### config.mk
export PLATFORM = asap7
export DESIGN_NAME = seg_scan_ctrl
export DESIGN_NICKNAME = d
export VERILOG_FILES = /design/src/rtl/seg_pkg.sv /design/src/rtl/seg_scan_ctrl_hex7seg.sv /design/src/rtl/seg_scan_ctrl.sv
export SDC_FILE = /design/constraint.sdc
export NUM_CORES = 1
export LEC_CHECK = 0
export BUFFER_PORTS_ARGS = -buffer_cell BUFx2_ASAP7_75t_R
export CAP_MARGIN = 20
export CORE_ASPECT_RATIO = 2
export CORE_MARGIN = 2
export CORE_UTILIZATION = 47
export CORNER = TC
export CTS_CLUSTER_DIAMETER = 30
export DETAILED_ROUTE_END_ITERATION = 10
export GPL_TIMING_DRIVEN = 0
export PLACE_DENSITY = 0.75
export SLEW_MARGIN = 15
export SYNTH_ARGS = -nofsm -noshare
export SYNTH_HDL_FRONTEND = slang
export SYNTH_SLANG_ARGS = --single-unit
### constraint.sdc
# times in ps, capacitances in fF
create_clock -name clk -period 919 [get_ports clk]
set_input_delay 183.8 -clock clk [delete_from_list [all_inputs] [get_ports clk]]
set_output_delay 183.8 -clock clk [all_outputs]
set_load 2 [all_outputs]
### src/rtl/seg_pkg.sv
// -----------------------------------------------------------------------------
// seg_pkg
// Shared constants for the 7-segment scan controller:
//   SEG_OFF  - all segments dark (active-low pattern)
//   HEX_SEG  - nibble-to-segment lookup, bit order {g,f,e,d,c,b,a}, active-low
//   scan_state_e - scan FSM states (BLANK gap, SHOW digit)
// -----------------------------------------------------------------------------
package seg_pkg;

  localparam logic [6:0] SEG_OFF = 7'h7F;

  localparam logic [6:0] HEX_SEG [16] = '{
    7'h40, 7'h79, 7'h24, 7'h30,   // 0 1 2 3
    7'h19, 7'h12, 7'h02, 7'h78,   // 4 5 6 7
    7'h00, 7'h10, 7'h08, 7'h03,   // 8 9 A b
    7'h46, 7'h21, 7'h06, 7'h0E    // C d E F
  };

  typedef enum logic {
    BLANK = 1'b0,
    SHOW  = 1'b1
  } scan_state_e;

endpackage

### src/rtl/seg_scan_ctrl_hex7seg.sv
// -----------------------------------------------------------------------------
// hex7seg
// Purely combinational hex nibble to 7-segment decoder (active-low segments).
// Ports:
//   nibble_i  4-bit hex digit
//   seg_o     segments {g,f,e,d,c,b,a}, 0 = lit
// -----------------------------------------------------------------------------
module hex7seg
  import seg_pkg::*;
(
  input  logic [3:0] nibble_i,
  output logic [6:0] seg_o
);

  assign seg_o = HEX_SEG[nibble_i];

endmodule

### src/rtl/seg_scan_ctrl.sv
// -----------------------------------------------------------------------------
// seg_scan_ctrl
// Time-multiplexed driver for a common-anode multi-digit 7-segment display.
// A value arrives over a valid/ready handshake into a pending buffer and is
// promoted to the display registers only at a frame boundary (or at once while
// scanning is disabled), so a frame never shows a mix of two values.
// Each digit is preceded by an all-off blanking gap to suppress ghosting.
// Ports:
//   clk         system clock
//   reset       asynchronous reset, active-low
//   en          scan enable; low blanks the display and restarts the scan
//   val_data    value, hex digit 0 is the rightmost
//   val_dp      decimal point per digit, 1 = lit
//   val_lz      1 = suppress leading zeros
//   val_valid   new value offered
//   val_ready   controller can accept a value
//   seg         segments {g,f,e,d,c,b,a}, active-low, registered
//   an          anodes, active-low, registered
//   dp          decimal point, active-low, registered
//   frame_done  one-cycle pulse during the last cycle of a full scan
// -----------------------------------------------------------------------------
module seg_scan_ctrl
  import seg_pkg::*;
#(
  parameter int N_DIGITS     = 4,
  parameter int DWELL_CYCLES = 100000,
  parameter int BLANK_CYCLES = 1000
) (
  input  logic                  clk,
  input  logic                  reset,
  input  logic                  en,
  input  logic [4*N_DIGITS-1:0] val_data,
  input  logic [N_DIGITS-1:0]   val_dp,
  input  logic                  val_lz,
  input  logic                  val_valid,
  output logic                  val_ready,
  output logic [6:0]            seg,
  output logic [N_DIGITS-1:0]   an,
  output logic                  dp,
  output logic                  frame_done
);

  localparam int CNT_MAX = (DWELL_CYCLES > BLANK_CYCLES) ? DWELL_CYCLES : BLANK_CYCLES;
  localparam int CNT_W   = $clog2(CNT_MAX + 1);
  localparam int DIG_W   = (N_DIGITS > 1) ? $clog2(N_DIGITS) : 1;

  localparam logic [CNT_W-1:0] DWELL_LAST = CNT_W'(DWELL_CYCLES - 1);
  localparam logic [CNT_W-1:0] BLANK_LAST = CNT_W'(BLANK_CYCLES - 1);
  localparam logic [DIG_W-1:0] DIG_LAST   = DIG_W'(N_DIGITS - 1);

  scan_state_e             state_q, state_d;
  logic [DIG_W-1:0]        digit_q, digit_d;
  logic [CNT_W-1:0]        cnt_q, cnt_d;
  logic                    frameEnd;

  logic [4*N_DIGITS-1:0]   dispData_q, dispData_d;
  logic [N_DIGITS-1:0]     dispDp_q, dispDp_d;
  logic                    dispLz_q, dispLz_d;
  logic [4*N_DIGITS-1:0]   pendData_q, pendData_d;
  logic [N_DIGITS-1:0]     pendDp_q, pendDp_d;
  logic                    pendLz_q, pendLz_d;
  logic                    pending_q, pending_d;

  logic [6:0]              seg_q, seg_d;
  logic [N_DIGITS-1:0]     an_q, an_d;
  logic                    dp_q, dp_d;

  logic [3:0]              curNibble;
  logic                    curDp;
  logic                    suppress;
  logic [6:0]              decSeg;
  logic                    transfer;
  logic                    commit;

  // Scan sequencing. Dropping en parks the scan at the start of digit 0's
  // blanking gap; frame end is the last cycle of the last digit's dwell.
  always_comb begin
    state_d  = state_q;
    digit_d  = digit_q;
    cnt_d    = cnt_q + CNT_W'(1);
    frameEnd = 1'b0;
    if (!en) begin
      state_d = BLANK;
      digit_d = '0;
      cnt_d   = '0;
    end else begin
      case (state_q)
        BLANK: begin
          if (cnt_q == BLANK_LAST) begin
            state_d = SHOW;
            cnt_d   = '0;
          end
        end
        SHOW: begin
          if (cnt_q == DWELL_LAST) begin
            state_d = BLANK;
            cnt_d   = '0;
            if (digit_q == DIG_LAST) begin
              digit_d  = '0;
              frameEnd = 1'b1;
            end else begin
              digit_d = digit_q + DIG_W'(1);
            end
          end
        end
        default: begin
          state_d = BLANK;
          cnt_d   = '0;
        end
      endcase
    end
  end

  // Select the current digit's nibble and dp bit, and decide leading-zero
  // blanking: digit k>0 goes dark when it and every digit above it are zero.
  always_comb begin
    curNibble = 4'h0;
    curDp     = 1'b0;
    suppress  = dispLz_q && (digit_q != '0);
    for (int k = 0; k < N_DIGITS; k++) begin
      if (DIG_W'(k) == digit_q) begin
        curNibble = dispData_q[4*k +: 4];
        curDp     = dispDp_q[k];
      end
      if ((DIG_W'(k) >= digit_q) && (dispData_q[4*k +: 4] != 4'h0)) begin
        suppress = 1'b0;
      end
    end
  end

  hex7seg uDecode (
    .nibble_i (curNibble),
    .seg_o    (decSeg)
  );

  // Next pin values; en low blanks the pins on the very next cycle.
  always_comb begin
    seg_d = SEG_OFF;
    an_d  = '1;
    dp_d  = 1'b1;
    if (en && (state_q == SHOW)) begin
      for (int k = 0; k < N_DIGITS; k++) begin
        if (DIG_W'(k) == digit_q) begin
          an_d[k] = 1'b0;
        end
      end
      seg_d = suppress ? SEG_OFF : decSeg;
      dp_d  = ~curDp;
    end
  end

  // Handshake buffer. A transfer can only land when nothing is pending, so a
  // commit and a transfer in the same cycle never contend: the commit finds
  // the buffer empty and the new value waits for the next frame end.
  assign transfer = val_valid && !pending_q;
  assign commit   = frameEnd || !en;

  always_comb begin
    dispData_d = dispData_q;
    dispDp_d   = dispDp_q;
    dispLz_d   = dispLz_q;
    pendData_d = pendData_q;
    pendDp_d   = pendDp_q;
    pendLz_d   = pendLz_q;
    pending_d  = pending_q;
    if (commit && pending_q) begin
      dispData_d = pendData_q;
      dispDp_d   = pendDp_q;
      dispLz_d   = pendLz_q;
      pending_d  = 1'b0;
    end
    if (transfer) begin
      pendData_d = val_data;
      pendDp_d   = val_dp;
      pendLz_d   = val_lz;
      pending_d  = 1'b1;
    end
  end

  always_ff @(posedge clk or negedge reset) begin
    if (!reset) begin
      state_q    <= BLANK;
      digit_q    <= '0;
      cnt_q      <= '0;
      dispData_q <= '0;
      dispDp_q   <= '0;
      dispLz_q   <= 1'b0;
      pendData_q <= '0;
      pendDp_q   <= '0;
      pendLz_q   <= 1'b0;
      pending_q  <= 1'b0;
      seg_q      <= SEG_OFF;
      an_q       <= '1;
      dp_q       <= 1'b1;
    end else begin
      state_q    <= state_d;
      digit_q    <= digit_d;
      cnt_q      <= cnt_d;
      dispData_q <= dispData_d;
      dispDp_q   <= dispDp_d;
      dispLz_q   <= dispLz_d;
      pendData_q <= pendData_d;
      pendDp_q   <= pendDp_d;
      pendLz_q   <= pendLz_d;
      pending_q  <= pending_d;
      seg_q      <= seg_d;
      an_q       <= an_d;
      dp_q       <= dp_d;
    end
  end

  assign val_ready  = ~pending_q;
  assign seg        = seg_q;
  assign an         = an_q;
  assign dp         = dp_q;
  assign frame_done = frameEnd;

endmodule

# Word level (Yosys, flattened, before mapping)

Memory sizes are Yosys's and may differ from the RTL's.
Index checks and enable logic that the tools add are counted.

Flip-flop bits (word level): 75
Memory bits (read-only): 112
Bits of input ports: 25
Output and inout bits: 14
Logic and storage cells: 90
Memories: 1

Memories:

| memory           | words | bits a word | rd ports | clocked after memory_dff | wr ports | RTL line                    | text |
|---|---|---|---|---|---|---|---|
| (name not given) | 16    | 7           | 1        | 0                        | 0        | seg_scan_ctrl_hex7seg.sv:15 | `assign seg_o = HEX_SEG[nibble_i];` |

$add $sub $neg: 2
Order comparisons: 4
Equality and inequality tests: 8
Mux-type cells: 40
Bitwise operators: 4
Reductions and logical operators: 18

Operators by type and width:

| operator                                                                 | number |
|---|---|
| 17-bit 2-to-1 mux                                                        | 3 |
| 17-bit case mux with 2 select lines                                      | 1 |
| 7-bit 2-to-1 mux                                                         | 4 |
| 1-bit 2-to-1 mux                                                         | 22 |
| 4-bit 2-to-1 mux                                                         | 5 |
| 17-bit by 1-bit adder with 17-bit output (second input constant)         | 1 |
| 17-bit by 10-bit == test with 1-bit output (second input constant)       | 1 |
| 17-bit == test (second input constant)                                   | 1 |
| 4-bit nonzero test                                                       | 4 |
| 2-bit 2-to-1 mux                                                         | 4 |
| 1-bit logical AND                                                        | 7 |
| 5-bit >= comparator (second input constant)                              | 1 |
| 4-bit inverter with 5-bit output                                         | 1 |
| 2-bit == test (first input constant)                                     | 2 |
| 1-bit by 2-bit >= comparator with 1-bit output (first input constant)    | 2 |
| 2-bit by 1-bit inequality test with 1-bit output (second input constant) | 2 |
| 2-bit nonzero test                                                       | 2 |
| 1-bit inverter                                                           | 3 |
| 2-bit by 1-bit adder with 2-bit output (second input constant)           | 1 |
| 1-bit by 2-bit == test with 1-bit output (first input constant)          | 1 |
| 2-bit == test (second input constant)                                    | 1 |
| 2-bit >= comparator (first input constant)                               | 1 |
| 1-bit zero test                                                          | 2 |
| 2-bit zero test                                                          | 1 |
| other kinds (3)                                                          | 3 |

# Longest topological paths before layout

Gate-level depths: netlist of run 1.

Depth in word-level cells: 11
Gate-level depth with buffers: 7
Mapped depth without buffers: 5

# Hierarchy

From an unflattened synthesis of run 1, not the netlist that was laid out.

Cell total of the unflattened synthesis: 366
Area total of the unflattened synthesis: 56.337 um^2

By module, submodules not included:

| module        | instances | cells each | area each (um^2) | sequential area each (um^2) |
|---|---|---|---|---|
| seg_scan_ctrl | 1         | 334        | 53.188           | 28.431 |
| hex7seg       | 1         | 32         | 3.149            | 0.000 |

# Least setup slack after synthesis of run 1

OpenSTA, ideal clock, no wires.

Path type: register to output
Start: reg cnt_q[0]
End: out frame_done
Arrival time: 225.4 ps
Data required time: 735.2 ps
Path slack: 509.8 ps
Cell stages (with the launch flop): 5
Buffers on the path: 0
Path through: DFFASRHQNx1 > OR4x2 > NOR2x1 > AND5x1 > AND3x1

Word-level cells in the longest chain between the ends: 4

Ends and longest elaborated chain:

| element                  | RTL line             | text |
|---|---|---|
| start: declaration       | seg_scan_ctrl.sv:53  | `logic [CNT_W-1:0] cnt_q, cnt_d;` |
| start signal: assignment | seg_scan_ctrl.sv:198 | `cnt_q <= cnt_d;` |
| 17-bit == test           | seg_scan_ctrl.sv:95  | `if (cnt_q == DWELL_LAST) begin` |
| 1-bit 2-to-1 mux         | seg_scan_ctrl.sv:95  |  |
| 1-bit 2-to-1 mux         | seg_scan_ctrl.sv:87  | `case (state_q)` |
| 1-bit 2-to-1 mux         | seg_scan_ctrl.sv:82  | `if (!en) begin` |
| end: declaration         | seg_scan_ctrl.sv:40  | `output logic frame_done` |

No other way between the ends.

# Worst setup path in the final report of run 1

Start: reg cnt_q[13]
End: out frame_done

Same word-level chain as after synthesis.

==> results of run 1 <==
per-layer routing:
layer / wire length (um) / global-route usage (%)
M7: 0 / 0
M6: 0 / 0
M5: 72 / 3.192
M4: 73 / 1.828
M3: 603 / 13.29
M2: 307 / 9.174
cells by family (layout without fill, tap and decap cells):
kind of cell / count (synthesis) / after routing
buf+inv: 42 / 98
simple gates: 118 / 118
other cells: 1 / 75
compound gates: 106 / 106
flops: 75 / 75
fa+ha+maj: 1 / 1
xor+xnor: 7 / 7
final timing paths:
kind	slack [ps]	to	from
setup / recovery	409	frame_done	cnt_q[13]
hold / removal	57	dispDp_q[2]	dispDp_q[2]
setup reg to reg	599	cnt_q[16]	cnt_q[0]
hold reg to reg	57	dispDp_q[2]	dispDp_q[2]
max in group asynchronous	698	pendDp_q[3]	reset
min in group asynchronous	124	an[1]	reset
layout by cell type (no fill, tap or decap), drive strengths merged:
cell        n
OA211       3
AO31        2
AOI211      6
AND2       22
TIEHI      75
AOI21      23
OR3        11
XNOR2       2
DFFASRHQN  75
AO21       25
MAJ         1
AND3       17
AO211      10
NOR2       25
XOR2        5
BUF        70
OA21       27
AO221       4
OR4         6
OR2         4
AND5        3
NAND2      17
OR5         1
NOR3        1
AO33        1
AND4       11
INV        28
AOI22       2
OAI21       3
flip-flops by register name (all words and copies together), names as in the netlist, 2 cells and up:
register / flops
an: 4
cnt_q: 17
digit_q: 2
dispData_q: 16
dispDp_q: 4
pendData_q: 16
pendDp_q: 4
seg: 7
power by group through the flow:
stage	sequential (W)	clock [W]	combinational, W
after detailed placement	0.000116	0	0.0000641
after global routing	0.000115	0.0000681	0.0000673
after global placement	0.000116	0	0.0000619
final	0.000114	0.0000646	0.0000645
after CTS	0.000114	0.0000651	0.0000642
after floorplan	0.000114	0	0.0000541
layout make-up:
class,instances,area share (%)
sequential,75,41.68
multi-input combinational,232,37.15
timing repair buffer,40,5.024
inverter,25,1.689
tie,75,4.810
clock buffer,13,2.266
clock inverter,3,0.3420
tap,112,4.788
buffer,17,2.245
critical path: cells and delay by family, from the launching register on:
kind / cells / cell delay [ps]
buf+inv: 1 / 22
flops: 1 / 78
simple gates: 4 / 161
metrics by stage:
step | hold WS, ps | cells
floorplan | 55.27 | 424
global route | 59.02 | 592
finish | 57.10 | 592
global placement | 57.04 | 574
detailed placement | 58.02 | 576
CTS | 57.24 | 592
==> results.toml, run 1 <==
[grt]
pin_count_of_the_biggest_net_entering_global_routing = 41
first_pass_grt_wire_length_um = 1694
first_global_vias = 3582
grt_overflow = 0
globalRouteTotalUtil_pct = 5.687

[critical_path]
cp_max_fo = 5
crit_path_end_kind = "output port"
timing.critical_path.cells = "AND4x1 -> AND4x1 -> AND5x1 -> AND3x1 -> BUFx2"
crit_path_start_kind = "flip-flop"
critical_path.slowest_cell = "DFFASRHQNx1_ASAP7_75t_R"
worst_path_most_repeated_cell = "AND4x1_ASAP7_75t_R"
r2r_cells = 6
timing.critical_path.required_ps = 735
crit_arrival_ps = 326
max_stage_delay_ps = 78
criticalPathCategory = "flip-flop to output port"

[power_and_ir_drop]
power.share.switching_pct = 33.30
p_int_w = 0.0001621
maximum_resistive_drop_on_vdd_v = 0.001007
leakage_nw = 46.08
power.share.combinational_pct = 26.5
power.switching_w = 0.00008095
seq_power_share_pct = 46.9
power_w = 0.0002431
power_frac_clock_pct = 26.6
power_density_of_the_placed_cells_mw_per_mm2 = 3564

[synth]
synth-adder-area-share_pct = 0.2323
ys_top_cells_by_count = "DFFASRHQNx1_ASAP7_75t_R (75), OA21x2_ASAP7_75t_R (27), AO21x1_ASAP7_75t_R (25), NOR2x1_ASAP7_75t_R (25)"
syn_avg_cell_area_um2 = 0.1614
synth_xor_area_share_pct = 1.987
part_of_the_yosys_area_used_for_sequential_elements_pct = 50.32
ys_dominant_reg_cell = "DFFASRHQNx1_ASAP7_75t_R"
dominant_combinational_cell_family_by_area_after_synthesis = "compound AO/OA/AOI/OAI gates"
synth-async-reset-ratio_pct = 100.0
synth_top_cell_by_area = "DFFASRHQNx1_ASAP7_75t_R"
synth_top_area_share_pct = 50.32
synth-warning-count = 1
synth-compound-area-share_pct = 23.35
synthSimpleGateAreaFrac_pct = 19.28
yosys_register_bits = 75
synthCells = 350
synth.lib_cells_used.distinct = 38
yosys-top-cells-area = "DFFASRHQNx1_ASAP7_75t_R (50%), OA21x2_ASAP7_75t_R (4.9%), AOI21x1_ASAP7_75t_R (4.7%), AO211x2_ASAP7_75t_R (4.1%), AO21x1_ASAP7_75t_R (3.9%)"
synth.most_common_cell = "DFFASRHQNx1_ASAP7_75t_R"
mapped_area_um2 = 56.50

[cells_and_area]
net_total_in_the_final_layout = 500
n_fill_cell = 637
fin_area_um2 = 68.21
syn_to_final_growth_pct = 20.72
diodes = 0
ff_latch_area_um2 = 28.43
multiInputGateArea_um2 = 25.34
post-route-util_pct = 58.83
post_route_cells_drive_above_1_share_pct = 32.29

[sta]
max-slew-margin-rel_pct = 63.72
fmax_mhz = 1961
finalHoldViolCount = 0
final-setup-viol-count = 0
unrepaired_setup_endpoints_after_global_routing = "false"
worst_pin_slew_ps = 116.1
finalWorstSetupSlack_ps = 409.0
fin_worst_skew_ps = 3.982
final.min_clock_period_ps = 510.0
final.setup.tns_ps = 0
slew_viol_final = 0
final_min_period_over_clock_period_pct = 55.50

[hold_path]
hold_class = "flip-flop to flip-flop"
min_path_cells = 1

[die]
core_area_um2 = 115.9
die_height_um = 19.50
floorplan_die_area_um2 = 229.2
io_pins = 39
initial_utilization_pct = 48.73
chipWidth_um = 11.75
std_cell_rows = 56

[place]
postPlaceCellArea_um2 = 66.43
place_worst_setup_slack_ps = 475.2
io_buf_count = 38
globalplace.congestion = 0.6081
hpwlAfterDp_um = 864.5

[route]
detailedRoute.firstPassIterationCount = 4
post_drt_via_cell_ratio = 6.139
drt_iter0_drc = 82
detail-route-antenna-nets = 0
total_wire_length_um = 1055
drt-wirelength-per-cell_um = 1.782
route.vias.total = 3634
post-route-drc-count = 0

[clocking]
post_cts_resized = 0
post_cts.repair.setup_buffers = 0
clock_path_buffers = 2
cts_tree = "built"
clock_tree.htree_level_count = 3
number_of_sinks_on_the_clock_net = 75
cts-root-buf = "BUFx4_ASAP7_75t_R"
clock_latency_ps = 63
cts-hold-fix-buffers = 0
cts.clk_slew.worst_paths_ps = 24
cts-buffers-inserted = 9

[outcome]
status = "finished clean"

[flow_run]
drv.max_cap_violation_count = 0
Power figures use the tool's default switching activity.
==> run 2: changes to the inputs <==
--- a/config.mk
+++ b/config.mk
@@ -5,6 +5,7 @@
 export SDC_FILE = /design/constraint.sdc
 export NUM_CORES = 1
 export LEC_CHECK = 0
+export ABC_AREA = 1
 export BUFFER_PORTS_ARGS = -buffer_cell BUFx2_ASAP7_75t_R
 export CAP_MARGIN = 20
 export CORE_ASPECT_RATIO = 2
==> constraint.sdc (replaced) <==
# times in ps, capacitances in fF
create_clock -name clk -period 495 [get_ports clk]
set_input_delay 99 -clock clk [delete_from_list [all_inputs] [get_ports clk]]
set_output_delay 99 -clock clk [all_outputs]
set_load 2 [all_outputs]
==> results.toml, run 2 <==
[route]
post_drt_via_cell_ratio = 5.409
detailedRoute.firstPassIterationCount = 4
route.vias.total = 3608
drt_iter0_drc = 50
detail-route-antenna-nets = 0
drt-wirelength-per-cell_um = 1.513
post-route-drc-count = 0
total_wire_length_um = 1009

[synth]
yosys_register_bits = 75
synth-warning-count = 1
part_of_the_yosys_area_used_for_sequential_elements_pct = 45.87
syn_avg_cell_area_um2 = 0.1476
ys_top_cells_by_count = "DFFASRHQNx1_ASAP7_75t_R (75), INVx1_ASAP7_75t_R (65), NOR2x1_ASAP7_75t_R (51)"
synthCells = 420
synth.most_common_cell = "DFFASRHQNx1_ASAP7_75t_R"
yosys-top-cells-area = "DFFASRHQNx1_ASAP7_75t_R (46%), NAND3x1_ASAP7_75t_R (7.8%), NOR2x1_ASAP7_75t_R (7.2%), OAI21x1_ASAP7_75t_R (6.0%), INVx1_ASAP7_75t_R (4.6%)"
synth_top_cell_by_area = "DFFASRHQNx1_ASAP7_75t_R"
synth-async-reset-ratio_pct = 100.0
synth.lib_cells_used.distinct = 31
synth_top_area_share_pct = 45.87
ys_dominant_reg_cell = "DFFASRHQNx1_ASAP7_75t_R"
mapped_area_um2 = 61.98

[sta]
final.setup.tns_ps = 0
fmax_mhz = 2502
unrepaired_setup_endpoints_after_global_routing = "false"
worst_pin_slew_ps = 97.20
slew_viol_final = 0
max-slew-margin-rel_pct = 69.63
fin_worst_skew_ps = 5.547
final_min_period_over_clock_period_pct = 80.74
finalHoldViolCount = 0
final.min_clock_period_ps = 399.7
final-setup-viol-count = 0

[critical_path]
worst_path_most_repeated_cell = "AND3x1_ASAP7_75t_R"
crit_path_end_kind = "output port"
crit_path_start_kind = "flip-flop"
max_stage_delay_ps = 76
criticalPathCategory = "flip-flop to output port"
largest_delay_share_family_worst_path = "simple AND/OR/NAND/NOR gates"
critical_path.slowest_cell = "DFFASRHQNx1_ASAP7_75t_R"
timing.critical_path.required_ps = 396
timing.critical_path.cells = "INVx1 -> AND3x1 -> NAND3x1 -> NOR2x1 -> AND3x1 -> BUFx2"
r2r_start = "digit_q[0]"
crit_arrival_ps = 301
cp_max_fo = 5
path_buf_inv = 2
timing.critical_path.from = "cnt_q[7]"

[die]
std_cell_rows = 59
initial_utilization_pct = 48.36
die_height_um = 20.24
core_area_um2 = 128.2
io_pins = 39
chipWidth_um = 12.12
floorplan_die_area_um2 = 245.3

[hold_path]
hold_class = "input pin to asynchronous set/reset pin"

[grt]
pin_count_of_the_biggest_net_entering_global_routing = 28
globalRouteTotalUtil_pct = 5.324
grt_overflow = 0
first_global_vias = 3764
first_pass_grt_wire_length_um = 1740

[outcome]
status = "finished clean"

[cells_and_area]
net_total_in_the_final_layout = 569
multiInputGateArea_um2 = 28.58
biggestRegsByFlops = "cnt_q: 17 flops, dispData_q: 16 flops, pendData_q: 16 flops"
number_of_flip_flops_in_the_largest_register = 17
diodes = 0
syn_to_final_growth_pct = 19.22
final_cell_mix = "DFFASRHQNx1_ASAP7_75t_R (75), TIEHIx1_ASAP7_75t_R (75), INVx1_ASAP7_75t_R (65), NOR2x1_ASAP7_75t_R (51), BUFx2_ASAP7_75t_R (41)"
ff_latch_area_um2 = 28.43
max_flop_register = "cnt_q"
post_route_cells_drive_above_1_share_pct = 23.86
n_fill_cell = 705

[clocking]
clock_path_buffers = 2
number_of_sinks_on_the_clock_net = 75
post_cts_resized = 0
cts-root-buf = "BUFx4_ASAP7_75t_R"
clock_tree.htree_level_count = 3
cts-hold-fix-buffers = 0
cts-buffers-inserted = 9
cts_tree = "built"
cts.clk_slew.worst_paths_ps = 28
post_cts.repair.setup_buffers = 0
clock_latency_ps = 65

[power_and_ir_drop]
power_density_of_the_placed_cells_mw_per_mm2 = 5873
maximum_resistive_drop_on_vdd_v = 0.001760
leakage_nw = 48.89
power_w = 0.0004340

[place]
globalplace.congestion = 0.5666
hpwlAfterDp_um = 870.8
io_buf_count = 37

[flow_run]
drv.max_cap_violation_count = 0
## run 2: cell count changes after synthesis, moves of 9 or more
cell and delta:
NAND2x2_ASAP7_75t_R +11, OAI21x1_ASAP7_75t_R +29, AND4x1_ASAP7_75t_R -9, INVx1_ASAP7_75t_R +42, NAND3x1_ASAP7_75t_R +30, NOR2x2_ASAP7_75t_R +11
AO211x2_ASAP7_75t_R -10, OR3x1_ASAP7_75t_R -9, OA21x2_ASAP7_75t_R -21, NOR2x1_ASAP7_75t_R +26
## run 2: cell families after synthesis
kind of cell	count (synthesis)	synth area share, %
and+or+nand+nor	161	29.38
buffers and inverters	89	7.951
DFF	75	45.87
other	1	0.07057
xor gates and xnor gates	5	1.294
AOI/OAI and AO/OA	89	15.43
## run 2: cell type report
type | count | area share (%)
sequential | 75 | 38.48
tap | 118 | 4.657
multi-input combinational | 255 | 38.67
inverter | 75 | 4.834
buffer | 14 | 1.835
tie | 75 | 4.440
timing repair buffer | 39 | 4.538
clock buffer | 10 | 1.480
clock inverter | 6 | 1.066
## run 2: final timing paths
check,to,cells past startpoint,slack (ps)
min,cnt_q[9],1,33
max reg2reg,seg[1],9,172
min in group clk,pendData_q[7],2,52
max in group asynchronous,dispData_q[1],3,359
max,frame_done,6,95
min reg2reg,dispData_q[1],1,56
## run 2: routing by layer
metal | up-vias | routed length, um | global-route usage, %
M1 | 1490 | - | -
M2 | 1985 | 296 | 8.792
M3 | 105 | 622 | 13.32
M4 | 28 | 59 | 1.621
M5 | 0 | 30 | 1.670
M6 | 0 | 0 | 0
M7 | - | 0 | 0
## run 2: power breakdown
group          leakage [nW]  switching, W  internal, W  total (W)
Clock                  2.02     0.0000688    0.0000462   0.000115
Sequential             12.7     0.0000259     0.000175   0.000201
Combinational          34.2     0.0000722    0.0000454   0.000118
## run 2: worst reg2reg max path: cells and delay by family, from the launching register on
| kind | cells | stage delay [ps] |
|---|---|---|
| flip-flops | 1 | 99 |
| AND/OR/NAND/NOR | 6 | 138 |
| AO/OA/AOI/OAI | 1 | 32 |
| buffers and inverters | 2 | 36 |
## run 2: metrics by stage
step | hold slack [ps] | cells | util [%] | area (um2) | worst slack, ps
4_1_cts | 35.49 | 667 | 57.65 | 73.89 | 94.87
6_report | 33.00 | 667 | 57.65 | 73.89 | 95.33
3_3_place_gp | 56.43 | 649 | 55.67 | 71.35 | 162.4
3_5_place_dp | 57.11 | 651 | 56.18 | 72.01 | 160.8
2_1_floorplan | 54.16 | 494 | - | 65.22 | 190.6
5_1_grt | 33.89 | 667 | 57.65 | 73.89 | 82.82
